===== config.mk =====
export PLATFORM = asap7
export DESIGN_NAME = btn_debounce_flat
export DESIGN_NICKNAME = d
export VERILOG_FILES = /design/src/rtl/btn_debounce_if.sv /design/src/rtl/btn_debounce.sv /design/src/flat_wrapper.sv
export SDC_FILE = /design/constraint.sdc
export NUM_CORES = 1
export LEC_CHECK = 0
export BUFFER_PORTS_ARGS = -buffer_cell BUFx2_ASAP7_75t_R
export CAP_MARGIN = 20
export CORE_ASPECT_RATIO = 2
export CORE_MARGIN = 1
export CORE_UTILIZATION = 60
export CORNER = BC
export DETAILED_ROUTE_END_ITERATION = 6
export PLACE_DENSITY = 0.8
export SKIP_LAST_GASP = 1
export SYNTH_ARGS = -nofsm -noshare
export SYNTH_HDL_FRONTEND = slang
export SYNTH_SLANG_ARGS = --single-unit

===== constraint.sdc =====
# times in ps, capacitances in fF
create_clock -name clk156 -period 300 [get_ports clk156]
set_input_delay 60 -clock clk156 [delete_from_list [all_inputs] [get_ports clk156]]
set_output_delay 60 -clock clk156 [all_outputs]
set_load 2 [all_outputs]

===== src/rtl/btn_debounce_if.sv =====
// Button pin / debounced-event bundle shared by the debouncer and its consumers.
// slave = debouncer side (takes raw pins, drives events); master = pin/consumer side.
interface btn_debounce_if #(
  parameter int NUM_BTN = 5
);
  logic [NUM_BTN-1:0] user_btn;
  logic [NUM_BTN-1:0] btn_level;
  logic [NUM_BTN-1:0] btn_press;
  logic [NUM_BTN-1:0] btn_release;
  logic [NUM_BTN-1:0] btn_long;

  modport master (
    output user_btn,
    input  btn_level,
    input  btn_press,
    input  btn_release,
    input  btn_long
  );

  modport slave (
    input  user_btn,
    output btn_level,
    output btn_press,
    output btn_release,
    output btn_long
  );
endinterface


===== src/rtl/btn_debounce.sv =====
// Per-button 2-flop synchronizer plus stability counter, giving a clean level and press/release pulses.
// Optional long-press detection is compiled in with `define BTN_LONG_PRESS_EN.
module btn_debounce #(
  parameter int NUM_BTN         = 5,
  parameter int DEBOUNCE_CYCLES = 1562500,
  parameter int LONG_CYCLES     = 312500000
) (
  input  logic           clk156,
  input  logic           rst_n,
  btn_debounce_if.slave  btn
);

`ifdef BTN_LONG_PRESS_EN
  localparam bit USE_LONG = 1'b1;
`else
  localparam bit USE_LONG = 1'b0;
`endif

  localparam int CNT_SPAN = (USE_LONG && (LONG_CYCLES > DEBOUNCE_CYCLES)) ? LONG_CYCLES
                                                                          : DEBOUNCE_CYCLES;
  localparam int CNT_W = (CNT_SPAN < 1) ? 1 : $clog2(CNT_SPAN + 1);

  localparam logic [CNT_W-1:0] DB_MAX  = CNT_W'(DEBOUNCE_CYCLES - 1);
  localparam logic [CNT_W-1:0] CNT_ONE = CNT_W'(1);

  logic [NUM_BTN-1:0] sync_p0;
  logic [NUM_BTN-1:0] sync_p1;

  logic [NUM_BTN-1:0] level_q,   level_d;
  logic [NUM_BTN-1:0] press_q,   press_d;
  logic [NUM_BTN-1:0] release_q, release_d;
  logic [CNT_W-1:0]   cnt_q [NUM_BTN];
  logic [CNT_W-1:0]   cnt_d [NUM_BTN];

  // Stage p0/p1: metastability synchronizer; only sync_p1 feeds the filter
  always_ff @(posedge clk156 or negedge rst_n) begin
    if (!rst_n) begin
      sync_p0 <= '0;
      sync_p1 <= '0;
    end else begin
      sync_p0 <= btn.user_btn;
      sync_p1 <= sync_p0;
    end
  end

  // A change is accepted only after DEBOUNCE_CYCLES consecutive samples disagree with the level
  always_comb begin
    level_d   = level_q;
    press_d   = '0;
    release_d = '0;
    for (int i = 0; i < NUM_BTN; i++) begin
      cnt_d[i] = '0;
      if (sync_p1[i] != level_q[i]) begin
        if (cnt_q[i] == DB_MAX) begin
          level_d[i]   = sync_p1[i];
          press_d[i]   = sync_p1[i];
          release_d[i] = ~sync_p1[i];
        end else begin
          cnt_d[i] = cnt_q[i] + CNT_ONE;
        end
      end
    end
  end

  // Stage p2: registered level, event pulses and stability counters
  always_ff @(posedge clk156 or negedge rst_n) begin
    if (!rst_n) begin
      level_q   <= '0;
      press_q   <= '0;
      release_q <= '0;
      for (int i = 0; i < NUM_BTN; i++) cnt_q[i] <= '0;
    end else begin
      level_q   <= level_d;
      press_q   <= press_d;
      release_q <= release_d;
      for (int i = 0; i < NUM_BTN; i++) cnt_q[i] <= cnt_d[i];
    end
  end

  assign btn.btn_level   = level_q;
  assign btn.btn_press   = press_q;
  assign btn.btn_release = release_q;

`ifdef BTN_LONG_PRESS_EN
  localparam logic [CNT_W-1:0] LONG_MAX  = CNT_W'(LONG_CYCLES - 1);
  localparam logic [CNT_W-1:0] LONG_DONE = CNT_W'(LONG_CYCLES);

  logic [CNT_W-1:0]   hold_q [NUM_BTN];
  logic [CNT_W-1:0]   hold_d [NUM_BTN];
  logic [NUM_BTN-1:0] long_q, long_d;

  // Hold counter parks at LONG_CYCLES after firing, so one press yields one long pulse
  always_comb begin
    long_d = '0;
    for (int i = 0; i < NUM_BTN; i++) begin
      hold_d[i] = '0;
      if (level_q[i]) begin
        hold_d[i] = hold_q[i];
        if (hold_q[i] != LONG_DONE) hold_d[i] = hold_q[i] + CNT_ONE;
        long_d[i] = (hold_q[i] == LONG_MAX);
      end
    end
  end

  // Stage p2 (long press): registered hold counters and pulse
  always_ff @(posedge clk156 or negedge rst_n) begin
    if (!rst_n) begin
      long_q <= '0;
      for (int i = 0; i < NUM_BTN; i++) hold_q[i] <= '0;
    end else begin
      long_q <= long_d;
      for (int i = 0; i < NUM_BTN; i++) hold_q[i] <= hold_d[i];
    end
  end

  assign btn.btn_long = long_q;
`else
  assign btn.btn_long = '0;
`endif

endmodule


===== src/flat_wrapper.sv =====
// flat-port wrapper written by rule: the top's interface ports become plain ports
module btn_debounce_flat 
#(
  parameter int NUM_BTN         = 5,
  parameter int DEBOUNCE_CYCLES = 1562500,
  parameter int LONG_CYCLES     = 312500000
)
  (clk156, rst_n, btn_user_btn, btn_btn_level, btn_btn_press, btn_btn_release, btn_btn_long);
  btn_debounce_if #(.NUM_BTN(NUM_BTN)) btn_i ();
  input  logic clk156;
  input  logic rst_n;
  input wire logic [$bits(btn_i.user_btn)-1:0] btn_user_btn;
  output wire logic [$bits(btn_i.btn_level)-1:0] btn_btn_level;
  output wire logic [$bits(btn_i.btn_press)-1:0] btn_btn_press;
  output wire logic [$bits(btn_i.btn_release)-1:0] btn_btn_release;
  output wire logic [$bits(btn_i.btn_long)-1:0] btn_btn_long;
  assign btn_i.user_btn = btn_user_btn;
  assign btn_btn_level = btn_i.btn_level;
  assign btn_btn_press = btn_i.btn_press;
  assign btn_btn_release = btn_i.btn_release;
  assign btn_btn_long = btn_i.btn_long;
  btn_debounce #(.NUM_BTN(NUM_BTN), .DEBOUNCE_CYCLES(DEBOUNCE_CYCLES), .LONG_CYCLES(LONG_CYCLES)) u_core (.clk156(clk156), .rst_n(rst_n), .btn(btn_i));
endmodule

==> run summary, run 1 <==
### Synth
• **share of the yosys chip area belonging to registers** 0.552
• **share of Yosys cell area claimed by the top area cell type** 0.552
• **cells taking the most area after synthesis** DFFASRHQNx1_ASAP7_75t_R 55%, AND3x1_ASAP7_75t_R 8.2%, NAND2x1_ASAP7_75t_R 5.9%
• **prevailing post-synth register cell** DFFASRHQNx1_ASAP7_75t_R
• **Yosys cell types** 29
• **Yosys top cell by area** DFFASRHQNx1_ASAP7_75t_R
• **number of warnings reported in the yosys synthesis log** 1
• **Avg Cell Area, Syn** 0.160 µm²
• **synthesized instance count** 557
• **cell with the most instances after synthesis** DFFASRHQNx1_ASAP7_75t_R
• **Post-synth ARST share** 1.00
• **Commonest cells post-synth** 130 x DFFASRHQNx1_ASAP7_75t_R, 84 x AND3x1_ASAP7_75t_R, 60 x NAND2x1_ASAP7_75t_R, 42 x OR3x1_ASAP7_75t_R, 39 x INVx1_ASAP7_75t_R
• **cell area after synthesis** 89.2 µm²
• **synthesis-stage register bit count** 130

### Routing
• **final wirelength** 1460 µm
• **routed len/inst** 1.69 µm
• **number of DRC markers after the initial detailed-route iteration** 139
• **number of vias after detailed routing** 5579
• **antenna-violating nets left** 0
• **mean number of vias per cell** 6.47
• **iteration count of the initial detailed-routing pass** 4
• **number of remaining DRC errors** 0

### CTS
• **CTS tree** done
• **root cell of the clock tree** BUFx4_ASAP7_75t_R
• **clock sinks** 130
• **Inserted Clock Buffers** 17
• **post_cts resized** 0
• **post-CTS clock slew at the launch and capture registers of the worst setup and hold paths** 10 ps
• **worst-case clock buffer depth** 2
• **H-tree levels** 4
• **later-pin clock latency in the skew report** 61 ps

### Die
• **vertical extent of the die** 19.2 µm
• **effective utilization at floorplan** 0.611
• **Top-Level Pins** 27
• **total die area** 204 µm²
• **die span in x** 10.6 µm
• **row count** 63
• **core area** 146 µm²

### Timing
• **unrepaired setup endpoints after global routing** false
• **sum of negative setup slack** 0 ps
• **slew at the pin with the worst max-slew slack** 81.2 ps
• **max-slew violation count** 0
• **worst-case headroom to the max-slew limit** 0.746
• **Highest Clock Rate** 3960 MHz
• **Final Cycle Share** 0.841
• **hold violation count in the final report** 0
• **number of failing setup endpoints in the final timing report** 0
• **post-route minimum period** 252 ps
• **largest clock skew in the final design** 3.95 ps

### Power
• **worst IR drop on VDD** 7.38 mV
• **Power Density** 10900 nW/µm²
• **Static Leak** 46.1 nW

### Placed design
• **half-perimeter wire length after placement** 1070 µm
• **number of buffers inserted by port buffering** 21
• **number of cells in the design after placement** 827
• **placer congestion estimate** 0.559

### Critical path
• **kind of end point of the critical path** flip-flop
• **Critical Setup Path Class** flip-flop to flip-flop
• **signal arrival time at the worst endpoint** 299 ps
• **critical path peak fanout** 9
• **data required time of the critical path** 346 ps
• **startpoint type of the worst setup path** flip-flop
• **first element of the critical path** u_core.cnt_q[84]$_DFF_PN0_
• **worst flop-to-flop path startpoint** u_core.cnt_q[84]$_DFF_PN0_

### Worst hold path
• **path type of the worst min-delay path** input port to async pin

### Global routing
• **via count of the first global-routing pass** 5516
• **gr usage total** 0.0925
• **maximum number of pins on one net before global-route repair** 57
• **GRT Residual Overflow** 0
• **global-route wire length before repair** 2460 µm

### Run
• **MaxCap Viol Count** 0

### Finish
• **fraction of final layout cells with drive strength greater than 1** 0.211
• **count of non-filler cells in the finished layout** 862
• **Total Nets Final** 732
• **Layout Area Growth over Synthesis** 17.7%
• **antenna diode count** 0
• **Core Util, Final** 0.719

### Run status
• **result of the run** finished clean

==> metrics by stage <==
stage / total power [mW] / hold WS, ps / instance area [µm²] / worst slack (ps)
CTS: 1.14 / 7.45 / 105 / 48.3
detailed placement: 0.470 / 31.3 / 99.7 / 51.7
global placement: 0.469 / 30.9 / 99.7 / 54.9
floorplan: 0.452 / 30.8 / 95.1 / 63.4
global route: 1.17 / 5.46 / 105 / 42.6
finish: 1.14 / 7.64 / 105 / 47.7
==> cells in the final DEF, fill, tap and decap left out <==
cell and n:
OR4x2_ASAP7_75t_R 3, INVx4_ASAP7_75t_R 1, OA21x2_ASAP7_75t_R 5, BUFx2_ASAP7_75t_R 30, XOR2x2_ASAP7_75t_R 24, NOR3x1_ASAP7_75t_R 2, OR3x1_ASAP7_75t_R 42, OA211x2_ASAP7_75t_R 4
AND2x4_ASAP7_75t_R 1, AND4x1_ASAP7_75t_R 7, AND2x2_ASAP7_75t_R 28, AND5x1_ASAP7_75t_R 4, BUFx3_ASAP7_75t_R 2, INVx1_ASAP7_75t_R 39, XNOR2x2_ASAP7_75t_R 4, AND3x1_ASAP7_75t_R 84
OA31x2_ASAP7_75t_R 1, OAI21x1_ASAP7_75t_R 25, NOR2x1_ASAP7_75t_R 11, OR2x2_ASAP7_75t_R 20, BUFx10_ASAP7_75t_R 16, AND3x2_ASAP7_75t_R 1, BUFx6f_ASAP7_75t_R 2, OR5x1_ASAP7_75t_R 9
TIEHIx1_ASAP7_75t_R 130, BUFx4_ASAP7_75t_R 1, DFFASRHQNx1_ASAP7_75t_R 130, BUFx12_ASAP7_75t_R 2, INVx3_ASAP7_75t_R 2, OR4x1_ASAP7_75t_R 32, OR3x4_ASAP7_75t_R 3, OR2x4_ASAP7_75t_R 2
BUFx8_ASAP7_75t_R 3, NAND2x1_ASAP7_75t_R 60, TIELOx1_ASAP7_75t_R 5, AOI21x1_ASAP7_75t_R 1
==> kinds of logic (layout without fill, tap and decap cells) <==
family,after synthesis,after routing,share of synthesized area
buf+inv,52,98,0.0301
flops,130,130,0.552
xor+xnor,28,28,0.0503
compound gates,36,36,0.0474
other cells,2,135,0.000980
simple gates,309,309,0.319
==> path summary, 6_finish.rpt <==
path / to / slack [ps] / cells past startpoint
max in group asynchronous: u_core.cnt_q[32]$_DFF_PN0_ / 216 / 2
setup / recovery: u_core.cnt_q[98]$_DFF_PN0_ / 48 / 5
hold / removal: u_core.cnt_q[73]$_DFF_PN0_ / 8 / 1
min in group clk156: u_core.sync_p0[4]$_DFF_PN0_ / 9 / 2
setup reg to reg: u_core.cnt_q[98]$_DFF_PN0_ / 48 / 5
hold reg to reg: u_core.sync_p1[1]$_DFF_PN0_ / 31 / 1
==> power by group <==
part           leakage, nW  switching (mW)  internal [mW]
logic                 28.4          0.0452         0.0205
registers             13.2          0.0131          0.386
clock network         4.50           0.248          0.429
==> sequential cells by signal, indices dropped and copies added, names as in the netlist <==
name and cells:
u_core.cnt_q 105, u_core.btn.btn_level 5, u_core.btn.btn_press 5, u_core.btn.btn_release 5, u_core.sync_p0 5, u_core.sync_p1 5
==> metal layers <==
| layer | vias to the layer above | part of all wire | routed length, µm | GRT usage |
|---|---|---|---|---|
| M1 | 2123 | - | - | - |
| M2 | 3184 | 0.30 | 441 | 0.167 |
| M3 | 238 | 0.62 | 913 | 0.228 |
| M4 | 34 | 0.050 | 73 | 0.0205 |
| M5 | 0 | 0.022 | 32 | 0.0277 |
| M6 | 0 | 0 | 0 | 0 |
| M7 | - | 0 | 0 | 0 |
==> worst max-delay path, cell delays in order (launching register included) <==
cell and delay, ps:
DFFASRHQNx1_ASAP7_75t_R 58, OR4x1_ASAP7_75t_R 45, OR5x1_ASAP7_75t_R 56, OR3x1_ASAP7_75t_R 35, XOR2x2_ASAP7_75t_R 28, AND2x2_ASAP7_75t_R 14
==> timing repair <==
item,in CTS,in global routing
setup buffers,0,0
endpoints found under the hold margin,5,0
hold buffers,5,0
==> cell type report <==
type	instances	area [µm²]
clock buffers	27	4.72
clock inverters	3	0.233
fillers	731	41.0
inverters	39	1.71
multi-input cells	373	37.2
flip-flops and latches	130	49.3
well taps	126	3.67
tie cells	135	5.90
repair buffers	29	2.29
Note: power is estimated with default switching activity, not from simulation.
==> inputs of run 2 (changes only) <==
--- a/config.mk
+++ b/config.mk
@@ -9,10 +9,10 @@
 export CAP_MARGIN = 20
 export CORE_ASPECT_RATIO = 2
 export CORE_MARGIN = 1
-export CORE_UTILIZATION = 60
+export CORE_UTILIZATION = 56
 export CORNER = BC
 export DETAILED_ROUTE_END_ITERATION = 6
-export PLACE_DENSITY = 0.8
+export PLACE_DENSITY = 0.78
 export SKIP_LAST_GASP = 1
 export SYNTH_ARGS = -nofsm -noshare
 export SYNTH_HDL_FRONTEND = slang
==> constraint.sdc (replaced) <==
# times in ps, capacitances in fF
create_clock -name clk156 -period 230 [get_ports clk156]
set_input_delay 46 -clock clk156 [delete_from_list [all_inputs] [get_ports clk156]]
set_output_delay 46 -clock clk156 [all_outputs]
set_load 2 [all_outputs]
==> run 2 against run 1 <==
Compared with the run above: cell count is 6.5% higher; clock power is 35% higher; die area is 6.1% higher; via count is 4.8% higher; count of clock-buffer cells in the layout is 5 lower; first-iteration DRC count is 9.4% lower; sequential share of layout area is 2.0 points lower; hold slack worse by 1.8 ps; power is 35% higher; sequential cell count stayed put; routed wire length is 4.7% higher; sequential power is 28% higher.
==> run summary, run 2 (same netlist as run 1, synthesis figures left out) <==
### Global routing
• **gr usage total** 0.0901
• **maximum number of pins on one net before global-route repair** 39
• **GRT Residual Overflow** 0
• **global-route wire length before repair** 2560 µm
• **via count of the first global-routing pass** 5777

### Power
• **post-route total power** 1.54 mW
• **Power Density** 14000 nW/µm²
• **Static Leak** 52.4 nW
• **worst IR drop on VDD** 4.94 mV

### CTS
• **post-CTS clock slew at the launch and capture registers of the worst setup and hold paths** 13 ps
• **Inserted Clock Buffers** 17
• **H-tree levels** 4
• **later-pin clock latency in the skew report** 63 ps
• **root cell of the clock tree** BUFx4_ASAP7_75t_R
• **setup fix buffers added after clock tree synthesis** 0
• **CTS tree** done
• **worst-case clock buffer depth** 2
• **clock sinks** 130

### Critical path
• **logic depth of the worst path, buffers included** 6
• **capturing element of the worst setup path** u_core.cnt_q[33]$_DFF_PN0_
• **critical path peak fanout** 5
• **kind of end point of the critical path** flip-flop
• **end of the worst register-to-register path** u_core.cnt_q[33]$_DFF_PN0_
• **signal arrival time at the worst endpoint** 268 ps
• **critical-path cell list** OR5x1, OR4x1, BUFx3, OR3x1, NAND2x1, AND3x1
• **slowest cell on the critical path** DFFASRHQNx1_ASAP7_75t_R
• **biggest cell delay along the critical path** 49 ps
• **Top Family by Delay on Critical Path** simple AND/OR/NAND/NOR gates
• **Critical Setup Path Class** flip-flop to flip-flop
• **startpoint type of the worst setup path** flip-flop
• **worst flop-to-flop path startpoint** u_core.cnt_q[24]$_DFF_PN0_
• **Crit path buffers/inverters** 1
• **number of cells traversed by the worst register-to-register path** 6
• **data required time of the critical path** 280 ps
• **first element of the critical path** u_core.cnt_q[24]$_DFF_PN0_
• **register-to-register setup slack** 12 ps

### Routing
• **routed len/inst** 1.67 µm
• **iteration count of the initial detailed-routing pass** 3
• **number of vias after detailed routing** 5848
• **mean number of vias per cell** 6.37
• **number of remaining DRC errors** 0
• **number of DRC markers after the initial detailed-route iteration** 126
• **antenna-violating nets left** 0
• **final wirelength** 1530 µm

### Placed design
• **number of buffers inserted by port buffering** 21
• **placer congestion estimate** 0.567
• **post-place instance area** 104 µm²
• **number of cells in the design after placement** 874
• **half-perimeter wire length after placement** 1130 µm

### Finish
• **Total Nets Final** 782
• **fraction of final layout cells with drive strength greater than 1** 0.263
• **number of flip-flops under the largest register name** 105
• **Reg with most FFs** u_core.cnt_q
• **antenna diode count** 0
• **fill cell instance count of the final layout** 776
• **cell area after layout** 110 µm²
• **count of non-filler cells in the finished layout** 918
• **leading cell types in the layout, fill and taps excluded** 130 x DFFASRHQNx1_ASAP7_75t_R, 130 x TIEHIx1_ASAP7_75t_R, 84 x AND3x1_ASAP7_75t_R
• **Layout Area Growth over Synthesis** 22.9%

### Timing
• **sum of negative setup slack** 0 ps
• **unrepaired setup endpoints after global routing** false
• **Final Cycle Share** 0.947
• **max-slew violation count** 0
• **worst-case headroom to the max-slew limit** 0.719
• **slew at the pin with the worst max-slew slack** 90.0 ps
• **largest clock skew in the final design** 4.86 ps
• **hold violation count in the final report** 0
• **number of failing setup endpoints in the final timing report** 0
• **post-route minimum period** 218 ps
• **Highest Clock Rate** 4590 MHz

### Die
• **die span in x** 10.9 µm
• **core area** 155 µm²
• **row count** 65
• **effective utilization at floorplan** 0.574
• **Top-Level Pins** 27
• **total die area** 217 µm²
• **vertical extent of the die** 19.9 µm

### Worst hold path
• **path type of the worst min-delay path** input port to flip-flop

### Run
• **MaxCap Viol Count** 0

### Run status
• **result of the run** finished clean

[run 2: cell types whose count changed in the layout (fill, tap and decap cells not counted), sizes merged]
cell	previous run	this run
INV	42	49
BUF	56	101
[run 2: final cells by class]
| class | count | area (µm²) | area share |
|---|---|---|---|
| Clock inverter | 10 | 0.860 | 0.00784 |
| Sequential cell | 130 | 49.3 | 0.449 |
| Clock buffer | 22 | 4.36 | 0.0397 |
| Multi-Input combinational cell | 373 | 37.2 | 0.339 |
| Timing Repair Buffer | 79 | 6.62 | 0.0603 |
| Inverter | 39 | 1.71 | 0.0155 |
| Tie cell | 135 | 5.90 | 0.0538 |
| Tap cell | 130 | 3.79 | 0.0346 |
[run 2: tightest hold or removal path, stage by stage]
cell and delay [ps]:
BUFx2_ASAP7_75t_R 10, BUFx2_ASAP7_75t_R 12, BUFx2_ASAP7_75t_R 12
[run 2: repair_timing]
| item | 4_1_cts | 5_1_grt |
|---|---|---|
| hold buffers | 11 | 1 |
| hold endpoints to repair | 32 | 2 |
| gates resized for setup | 0 | 0 |
[run 2: worst min path at each step]
stage,start,end,slack (ps),cells after the start
after CTS,rst_n,u_core.cnt_q[72]$_DFF_PN0_,1,2
final,btn_user_btn[4],u_core.sync_p0[4]$_DFF_PN0_,6,3
after global placement,u_core.sync_p0[2]$_DFF_PN0_,u_core.sync_p1[2]$_DFF_PN0_,31,1
after floorplan,rst_n,u_core.btn.btn_level[0]$_DFFE_PN0P_,29,0
after detailed placement,u_core.sync_p0[2]$_DFF_PN0_,u_core.sync_p1[2]$_DFF_PN0_,32,1
after global routing,btn_user_btn[3],u_core.sync_p0[3]$_DFF_PN0_,3,3
[run 2: metrics by stage]
stage	setup slack, ps	hold slack, ps	util
global placement	16.8	30.9	0.667
global route	9.79	2.80	0.706
floorplan	-3.48	29.1	-
finish	12.1	5.84	0.706
detailed placement	15.4	32.1	0.667
CTS	14.1	1.02	0.705
[run 2: metal layers]
layer  GRT usage  wire, µm  up-vias
M1             -         -     2225
M5        0.0264        35        0
M7             0         0        -
M2         0.160       458     3323
M4        0.0211        83       39
M6             0         0        0
M3         0.224       953      261
[run 2: power breakdown]
group | leakage [nW] | switching (mW) | total [mW] | internal (mW)
Sequential | 13.2 | 0.00800 | 0.511 | 0.503
Clock | 4.76 | 0.365 | 0.916 | 0.552
Combinational | 34.4 | 0.0717 | 0.112 | 0.0398
Total | 52.4 | 0.444 | 1.54 | 1.09
==> inputs of run 3 (changes only) <==
--- a/config.mk
+++ b/config.mk
@@ -7,7 +7,6 @@
 export LEC_CHECK = 0
 export BUFFER_PORTS_ARGS = -buffer_cell BUFx2_ASAP7_75t_R
 export CAP_MARGIN = 20
-export CORE_ASPECT_RATIO = 2
 export CORE_MARGIN = 1
 export CORE_UTILIZATION = 56
 export CORNER = BC
==> run 3 against run 2 <==
Compared with the run above: critical path depth down 1; cell count down 4.9%; power down 1.7%; combinational power about the same; die area down 1.4%; via count down 0.36%; hold slack worse by 0.60 ps; sequential cell count unchanged; global-route usage about the same; critical endpoint is now u_core.cnt_q[58]$_DFF_PN0_.
==> run summary, run 3 (same netlist as run 1, synthesis figures left out) <==
### Run status
• **result of the run** finished clean

### Finish
• **area occupied by registers** 49.3 µm²
• **number of flip-flops under the largest register name** 105
• **fill cell instance count of the final layout** 768
• **antenna diode count** 0
• **Layout Area Growth over Synthesis** 21.1%
• **fraction of final layout cells with drive strength greater than 1** 0.256
• **Total Nets Final** 775
• **Reg with most FFs** u_core.cnt_q
• **leading cell types in the layout, fill and taps excluded** 130 x DFFASRHQNx1_ASAP7_75t_R, 130 x TIEHIx1_ASAP7_75t_R, 84 x AND3x1_ASAP7_75t_R
• **area of the multi-input gates** 37.2 µm²

### Routing
• **final wirelength** 1460 µm
• **mean number of vias per cell** 6.67
• **number of vias after detailed routing** 5827
• **routed len/inst** 1.67 µm
• **number of DRC markers after the initial detailed-route iteration** 131
• **detailed-routed wire length on M4** 110 µm
• **number of remaining DRC errors** 0
• **routed wire length on M3** 818 µm
• **antenna-violating nets left** 0
• **wire length the detailed router placed on M2** 505 µm
• **iteration count of the initial detailed-routing pass** 4

### Die
• **effective utilization at floorplan** 0.571
• **total die area** 214 µm²
• **die span in x** 14.6 µm
• **core area** 156 µm²
• **row count** 46
• **Top-Level Pins** 27
• **vertical extent of the die** 14.6 µm

### Timing
• **hold violation count in the final report** 0
• **number of failing setup endpoints in the final timing report** 0
• **Highest Clock Rate** 4470 MHz
• **sum of negative setup slack** 0 ps
• **Final Cycle Share** 0.974
• **unrepaired setup endpoints after global routing** false
• **least setup slack across all paths after layout** 6.08 ps
• **slew at the pin with the worst max-slew slack** 109 ps
• **post-route minimum period** 224 ps
• **largest clock skew in the final design** 4.45 ps
• **worst-case headroom to the max-slew limit** 0.660
• **max-slew violation count** 0

### Critical path
• **worst flop-to-flop path startpoint** u_core.cnt_q[43]$_DFF_PN0_
• **Critical Setup Path Class** flip-flop to flip-flop
• **first element of the critical path** u_core.cnt_q[43]$_DFF_PN0_
• **data required time of the critical path** 278 ps
• **critical path peak fanout** 6
• **startpoint type of the worst setup path** flip-flop
• **number of cells traversed by the worst register-to-register path** 5
• **signal arrival time at the worst endpoint** 272 ps
• **kind of end point of the critical path** flip-flop

### Placed design
• **number of buffers inserted by port buffering** 21
• **placer congestion estimate** 0.565
• **pre-CTS setup slack** 9.60 ps
• **half-perimeter wire length after placement** 1040 µm

### CTS
• **H-tree levels** 4
• **clock sinks** 130
• **root cell of the clock tree** BUFx4_ASAP7_75t_R
• **setup fix buffers added after clock tree synthesis** 0
• **Inserted Clock Buffers** 17
• **CTS tree** done
• **worst-case clock buffer depth** 2
• **later-pin clock latency in the skew report** 63 ps
• **post-CTS clock slew at the launch and capture registers of the worst setup and hold paths** 12 ps
• **post_cts resized** 0

### Global routing
• **maximum number of pins on one net before global-route repair** 42
• **GRT Residual Overflow** 0
• **gr usage total** 0.0902
• **via count of the first global-routing pass** 5707
• **global-route wire length before repair** 2530 µm

### Worst hold path
• **path type of the worst min-delay path** input port to flip-flop
• **depth of the worst hold-timing path** 3
• **hold path startpoint** btn_user_btn[3]

### Power
• **Power Density** 14000 nW/µm²
• **worst IR drop on VDD** 5.28 mV
• **Static Leak** 51.3 nW

### Run
• **MaxCap Viol Count** 0

==> run 3: metrics by stage <==
step / area, µm² / cells / power, mW / hold WS [ps] / utilization
2_1_floorplan: 95.1 / 690 / 0.590 / 29.1 / -
3_3_place_gp: 102 / 830 / 0.625 / 31.0 / 0.653
3_5_place_dp: 102 / 830 / 0.626 / 31.4 / 0.653
4_1_cts: 108 / 873 / 1.52 / 4.62 / 0.692
5_1_grt: 108 / 873 / 1.55 / 2.22 / 0.692
6_report: 108 / 873 / 1.51 / 5.24 / 0.692
==> run 3: cell type report <==
| type | instances | share of cell area |
|---|---|---|
| flip-flops and latches | 130 | 0.456 |
| multi-input cells | 373 | 0.344 |
| repair buffers | 72 | 0.0563 |
| tie cells | 135 | 0.0546 |
| clock buffers | 19 | 0.0355 |
| well taps | 92 | 0.0248 |
| inverters | 39 | 0.0158 |
| clock inverters | 13 | 0.0130 |
==> run 3: worst paths after layout <==
check                                              end  slack [ps]
min in group asynchronous   u_core.cnt_q[68]$_DFF_PN0_           7
setup / recovery            u_core.cnt_q[58]$_DFF_PN0_           6
hold reg to reg            u_core.sync_p1[0]$_DFF_PN0_          31
setup reg to reg            u_core.cnt_q[58]$_DFF_PN0_           6
hold / removal             u_core.sync_p0[3]$_DFF_PN0_           5
max in group asynchronous   u_core.cnt_q[20]$_DFF_PN0_         149
==> run 3: timing repair <==
item / CTS / global route
hold buffers: 11 / 0
setup endpoints to repair: 0 / 0
hold endpoints to repair: 23 / 0
==> run 3: metal layers <==
layer  global-route usage  part of all wire  vias up
M7                      0                 0        -
M5                 0.0208             0.016        0
M3                  0.200              0.56      288
M4                 0.0305             0.075       36
M1                      -                 -     2211
M2                  0.187              0.35     3292
M6                      0                 0        0
==> run 3: critical path: stages (launching register included) <==
cell and delay (ps):
DFFASRHQNx1_ASAP7_75t_R 54, OR5x1_ASAP7_75t_R 42, OR4x1_ASAP7_75t_R 40, OR3x1_ASAP7_75t_R 31
XOR2x2_ASAP7_75t_R 27, AND2x2_ASAP7_75t_R 14
==> run 3: where the power goes <==
group	internal [mW]	leakage (nW)	switching (mW)
Sequential	0.502	13.2	0.00905
Clock	0.505	4.57	0.386
Combinational	0.0391	33.5	0.0698
